File: src/rtl/jk_pkg.sv
// rtl/jk_pkg.sv - shared JK excitation codes and sequencer state type
package jk_pkg;

    // {j,k} excitation codes driven onto one flop of the bank
    localparam logic [1:0] JK_HOLD = 2'b00;
    localparam logic [1:0] JK_RST  = 2'b01;
    localparam logic [1:0] JK_SET  = 2'b10;
    localparam logic [1:0] JK_TGL  = 2'b11;

    // Sequencer phases: each step is one DRIVE cycle followed by one CHECK cycle
    typedef enum logic [1:0] {
        ST_IDLE  = 2'b00,
        ST_DRIVE = 2'b01,
        ST_CHECK = 2'b10,
        ST_DONE  = 2'b11
    } jk_state_e;

endpackage

File: src/rtl/jk_excite.sv
// rtl/jk_excite.sv - one-bit JK excitation from current and target state
module jk_excite
    import jk_pkg::*;
(
    input  logic       q,
    input  logic       t,
    input  logic       use_toggle,
    output logic [1:0] jk
);

    // Hold when the bit already matches; otherwise set/reset, or toggle when requested
    always_comb begin
        jk = JK_HOLD;
        if (q != t) begin
            if (use_toggle) begin
                jk = JK_TGL;
            end else if (t) begin
                jk = JK_SET;
            end else begin
                jk = JK_RST;
            end
        end
    end

endmodule

File: src/rtl/jk_seq_driver.sv
// rtl/jk_seq_driver.sv - sequences an external JK flop bank through a target table and checks it
module jk_seq_driver
    import jk_pkg::*;
#(
    parameter int WIDTH      = 4,
    parameter int DEPTH      = 8,
    parameter int USE_TOGGLE = 0
) (
    input  logic                       clk,
    input  logic                       reset,
    input  logic                       wr_en,
    input  logic [$clog2(DEPTH)-1:0]   wr_addr,
    input  logic [WIDTH-1:0]           wr_data,
    input  logic                       start,
    input  logic [$clog2(DEPTH):0]     len,
    input  logic [WIDTH-1:0]           q_fb,
    output logic [WIDTH-1:0]           j,
    output logic [WIDTH-1:0]           k,
    output logic                       busy,
    output logic                       done,
    output logic                       err,
    output logic [$clog2(DEPTH)-1:0]   err_idx
);

    localparam int AW = $clog2(DEPTH);
    localparam int LW = AW + 1;

    localparam logic          USE_TGL = (USE_TOGGLE != 0);
    localparam logic [AW-1:0] IDX_ONE = {{(AW-1){1'b0}}, 1'b1};
    localparam logic [LW-1:0] LEN_ONE = {{(LW-1){1'b0}}, 1'b1};

    jk_state_e         state_q, state_d;
    logic [AW-1:0]     idx_q, idx_d;
    logic [LW-1:0]     len_q, len_d;
    logic              err_q, err_d;
    logic [AW-1:0]     err_idx_q, err_idx_d;
    logic [WIDTH-1:0]  table_q [DEPTH];
    logic [WIDTH-1:0]  table_d [DEPTH];

    logic [WIDTH-1:0]  target;
    logic [1:0]        code [WIDTH];
    logic              last_step;
    logic              mismatch;

    assign target    = table_q[idx_q];
    assign last_step = ({1'b0, idx_q} == (len_q - LEN_ONE));
    assign mismatch  = (q_fb != target);

    for (genvar gi = 0; gi < WIDTH; gi++) begin : g_bit
        jk_excite u_excite (
            .q          (q_fb[gi]),
            .t          (target[gi]),
            .use_toggle (USE_TGL),
            .jk         (code[gi])
        );
    end

    // Excitation reaches the bank only during DRIVE; every other phase holds the bank
    always_comb begin
        j = '0;
        k = '0;
        if (state_q == ST_DRIVE) begin
            for (int i = 0; i < WIDTH; i++) begin
                j[i] = code[i][1];
                k[i] = code[i][0];
            end
        end
    end

    // Next-state logic: table writes in IDLE, run control, and the post-step comparison
    always_comb begin
        state_d   = state_q;
        idx_d     = idx_q;
        len_d     = len_q;
        err_d     = err_q;
        err_idx_d = err_idx_q;
        table_d   = table_q;
        case (state_q)
            ST_IDLE: begin
                if (wr_en) begin
                    table_d[wr_addr] = wr_data;
                end
                if (start) begin
                    err_d = 1'b0;
                    if (len != '0) begin
                        len_d     = len;
                        idx_d     = '0;
                        err_idx_d = '0;
                        state_d   = ST_DRIVE;
                    end else begin
                        state_d = ST_DONE;
                    end
                end
            end
            ST_DRIVE: begin
                state_d = ST_CHECK;
            end
            ST_CHECK: begin
                if (mismatch) begin
                    err_d     = 1'b1;
                    err_idx_d = idx_q;
                    state_d   = ST_IDLE;
                end else if (last_step) begin
                    state_d = ST_DONE;
                end else begin
                    idx_d   = idx_q + IDX_ONE;
                    state_d = ST_DRIVE;
                end
            end
            ST_DONE: begin
                state_d = ST_IDLE;
            end
            default: begin
                state_d = ST_IDLE;
            end
        endcase
    end

    // State, run registers and the target table; reset abandons any run and clears the table
    always_ff @(posedge clk or posedge reset) begin
        if (reset) begin
            state_q   <= ST_IDLE;
            idx_q     <= '0;
            len_q     <= '0;
            err_q     <= 1'b0;
            err_idx_q <= '0;
            for (int i = 0; i < DEPTH; i++) begin
                table_q[i] <= '0;
            end
        end else begin
            state_q   <= state_d;
            idx_q     <= idx_d;
            len_q     <= len_d;
            err_q     <= err_d;
            err_idx_q <= err_idx_d;
            for (int i = 0; i < DEPTH; i++) begin
                table_q[i] <= table_d[i];
            end
        end
    end

    assign busy    = (state_q != ST_IDLE);
    assign done    = (state_q == ST_DONE);
    assign err     = err_q;
    assign err_idx = err_idx_q;

endmodule

File: config.mk
export PLATFORM = asap7
export DESIGN_NAME = jk_seq_driver
export DESIGN_NICKNAME = d
export VERILOG_FILES = /design/src/rtl/jk_pkg.sv /design/src/rtl/jk_excite.sv /design/src/rtl/jk_seq_driver.sv
export SDC_FILE = /design/constraint.sdc
export NUM_CORES = 1
export LEC_CHECK = 0
export BUFFER_PORTS_ARGS = -buffer_cell BUFx2_ASAP7_75t_R
export CORE_ASPECT_RATIO = 0.6
export CORE_MARGIN = 0.5
export CORE_UTILIZATION = 31
export CORNER = WC
export CTS_CLUSTER_DIAMETER = 5
export DETAILED_ROUTE_END_ITERATION = 8
export PLACE_DENSITY_LB_ADDON = 0.08
export SYNTH_ARGS = -nofsm -noshare
export SYNTH_HDL_FRONTEND = slang
export SYNTH_SLANG_ARGS = --single-unit
File: constraint.sdc
# times in ps, capacitances in fF
create_clock -name clk -period 1150 [get_ports clk]
set_input_delay 230 -clock clk [delete_from_list [all_inputs] [get_ports clk]]
set_output_delay 230 -clock clk [all_outputs]
set_load 5 [all_outputs]
==> impl_results.md <==
- Status: finished clean
- Main synth FF type: DFFASRHQNx1
- Die Y: 9.84 um
- CTS tree: built
- Fillers: 667
- Vias in the first global route: 2472
- Top-count cell post-synth: NAND2x1
- Leading post-synthesis cells by cell area: DFFASRHQNx1 (42%), NAND2x1 (15%), OA21x2 (9.6%), OR3x1 (3.7%), AND3x1 (3.0%)
- DRC violations left: 0
- Share of layout cells above drive strength 1: 31.2%
- WP data required: 920 ps
- CP arrival: 542 ps
- Detailed Routing Iterations Pass 1: 3
- Startpoint types: register
- Die ar.: 155 um^2
- Rows: 32
- Clock Path Buffers: 2
- Setup Skew: 6.18 ps
- Reg clk slew, reported paths: 39 ps
- Top cells by count, synth: NAND2x1 (71), DFFASRHQNx1 (45), OA21x2 (38)
- Top-area cell type share of the netlist area: 42.2%
- Crit-path max FO: 20
- Final Max Slew Viols: 0
- Core area: 127 um^2
- CTS Root Cell: BUFx4
- Setup TNS: 0 ps
- Post-CTS resize count: 0
- First-pass GRT wire length: 1350 um
- RR Startpoint: idx_q[0]
- Worst setup path startpoint: idx_q[0]
- Pin count of the biggest net entering global routing: 32
- Vias per std cell: 6.74
- Area growth from synthesis to layout: 13.4%
- Total global-route track usage: 7.11%
- DR iter-0 viols: 65
- Worst slew margin: 33.1%
- Hpwl dp: 647 um
- Congestion Overflow GR: 0
- YS warnings: 1
- Unrepaired setup endpoints after global routing: no
- WHS: 82.3 ps
- Synth async-reset ratio: 100%
- Pleak: 421 nW
- Final Hold Viols: 0
- ANT nets after route: 0
- Largest area contributor in the netlist: DFFASRHQNx1
- PortBufs: 32
- Total wire length: 872 um
- Drt wl/cell: 2.08 um
- Hold-fix buffers at CTS: 0
- Clock Latency Late Sink: 84 ps
- Worst min-delay path startpoint: err
- Nets: 374
- # setup viols final: 0
- Gate Count Post-Synth: 287
- Sequential share of the synthesized area: 42.2%
- Initial core utilization: 31.8%
- Avg Cell Area, Syn: 0.141 um^2
- Max Clk Rate: 1.30 GHz
- Worst setup EP type: output pin
- Vias: 2832
- Synth Register Bits: 45
- Synth unique cells: 37
- Slew of the pin with the lowest slew margin: 214 ps
- GP Congestion: 0.538
- PwrDens: 3140 nW/um^2
- Max Cap Viol: 0
- Synthesized area: 40.4 um^2
- Clock sink total: 45
- Fin crit share: 67.1%
- Peak VDD IR: 0.684 mV
- Worst min path class: reg2reg
- Chip width: 15.7 um
- Critical path type: reg2out
- Post-CTS Setup Inserts: 0
- Post-route minimum period: 772 ps
- # diodes: 0
- H-tree levels: 2
- Ports: 33
- Num CTS Buffers: 5
stage by stage:
stage | total power, W | worst slack (ps) | cell area (um^2) | util [%] | std cells
after floorplan | 0.000112 | 536 | 42.3 | - | 331
after global placement | 0.000120 | 475 | 44.8 | 35.3 | 412
after detailed placement | 0.000120 | 475 | 44.8 | 35.3 | 412
after CTS | 0.000145 | 376 | 45.8 | 36.1 | 420
after global routing | 0.000149 | 356 | 45.8 | 36.1 | 420
final | 0.000144 | 378 | 45.8 | 36.1 | 420
area by class of cell:
cell class,instances,area [um^2],area share (%)
timing repair buffer,34,2.48,5.41
clock buffer,8,0.991,2.16
tie,45,1.97,4.30
multi-input combinational,198,20.2,44.2
sequential,45,17.1,37.2
inverter,26,1.22,2.67
tap,64,1.87,4.07
critical path, stage by stage, from the launching register on:
cell	delay [ps]
DFFASRHQNx1	108
BUFx2	103
NAND2x1	26
AO33x2	70
OR2x4	53
INVx1	14
AND3x1	35
BUFx2	42
layout by cell type (no fill, tap or decap), drive strengths merged:
master / n
AND2: 7
AND3: 14
AND5: 1
AO21: 7
AO211: 2
AO32: 3
AO33: 8
AOI21: 1
AOI211: 2
AOI221: 2
BUF: 42
DFFASRHQN: 45
INV: 26
NAND2: 71
NOR2: 6
NOR3: 3
OA21: 38
OA22: 1
OA31: 2
OAI21: 3
OAI22: 1
OR2: 4
OR3: 17
OR4: 3
TIEHI: 45
XNOR2: 1
XOR2: 1
cell families (layout without fill, tap and decap cells):
family	count (synthesis)	in the layout	synth area share (%)
AOI/OAI and AO/OA	70	70	20.9
xor gates and xnor gates	2	2	0.794
buffers and inverters	43	68	7.61
DFF	45	45	42.2
other	1	45	0.108
and+or+nand+nor	126	126	28.4
flip-flops by register name, indices dropped and copies added (netlist names):
signal	flops
table_q	32
len_q	4
err_idx	3
idx_q	3
state_q	2
err	1
routing by layer:
layer	vias to the layer above	wire length, um	global-route usage [%]
M3	120	338	10.7
M2	1617	474	21.2
M5	0	20	1.37
M7	-	0	0
M1	1062	-	-
M6	0	0	0
M4	33	39	1.97
path summary, 6_finish.rpt:
| check | to | slack [ps] | cells after the start |
|---|---|---|---|
| max reg2reg | idx_q[1] | 588 | 7 |
| min in group asynchronous | err_idx[1] | 163 | 2 |
| min | err | 82 | 1 |
| max | k[0] | 378 | 7 |
| max in group asynchronous | table_q[1] | 813 | 3 |
| min reg2reg | err | 82 | 1 |
where the power goes:
group / internal (W) / switching [W]
clock: 0.0000125 / 0.0000118
combinational: 0.0000292 / 0.0000254
sequential: 0.0000524 / 0.0000119
total: 0.0000942 / 0.0000491
Note: power is estimated with default switching activity, not from simulation.
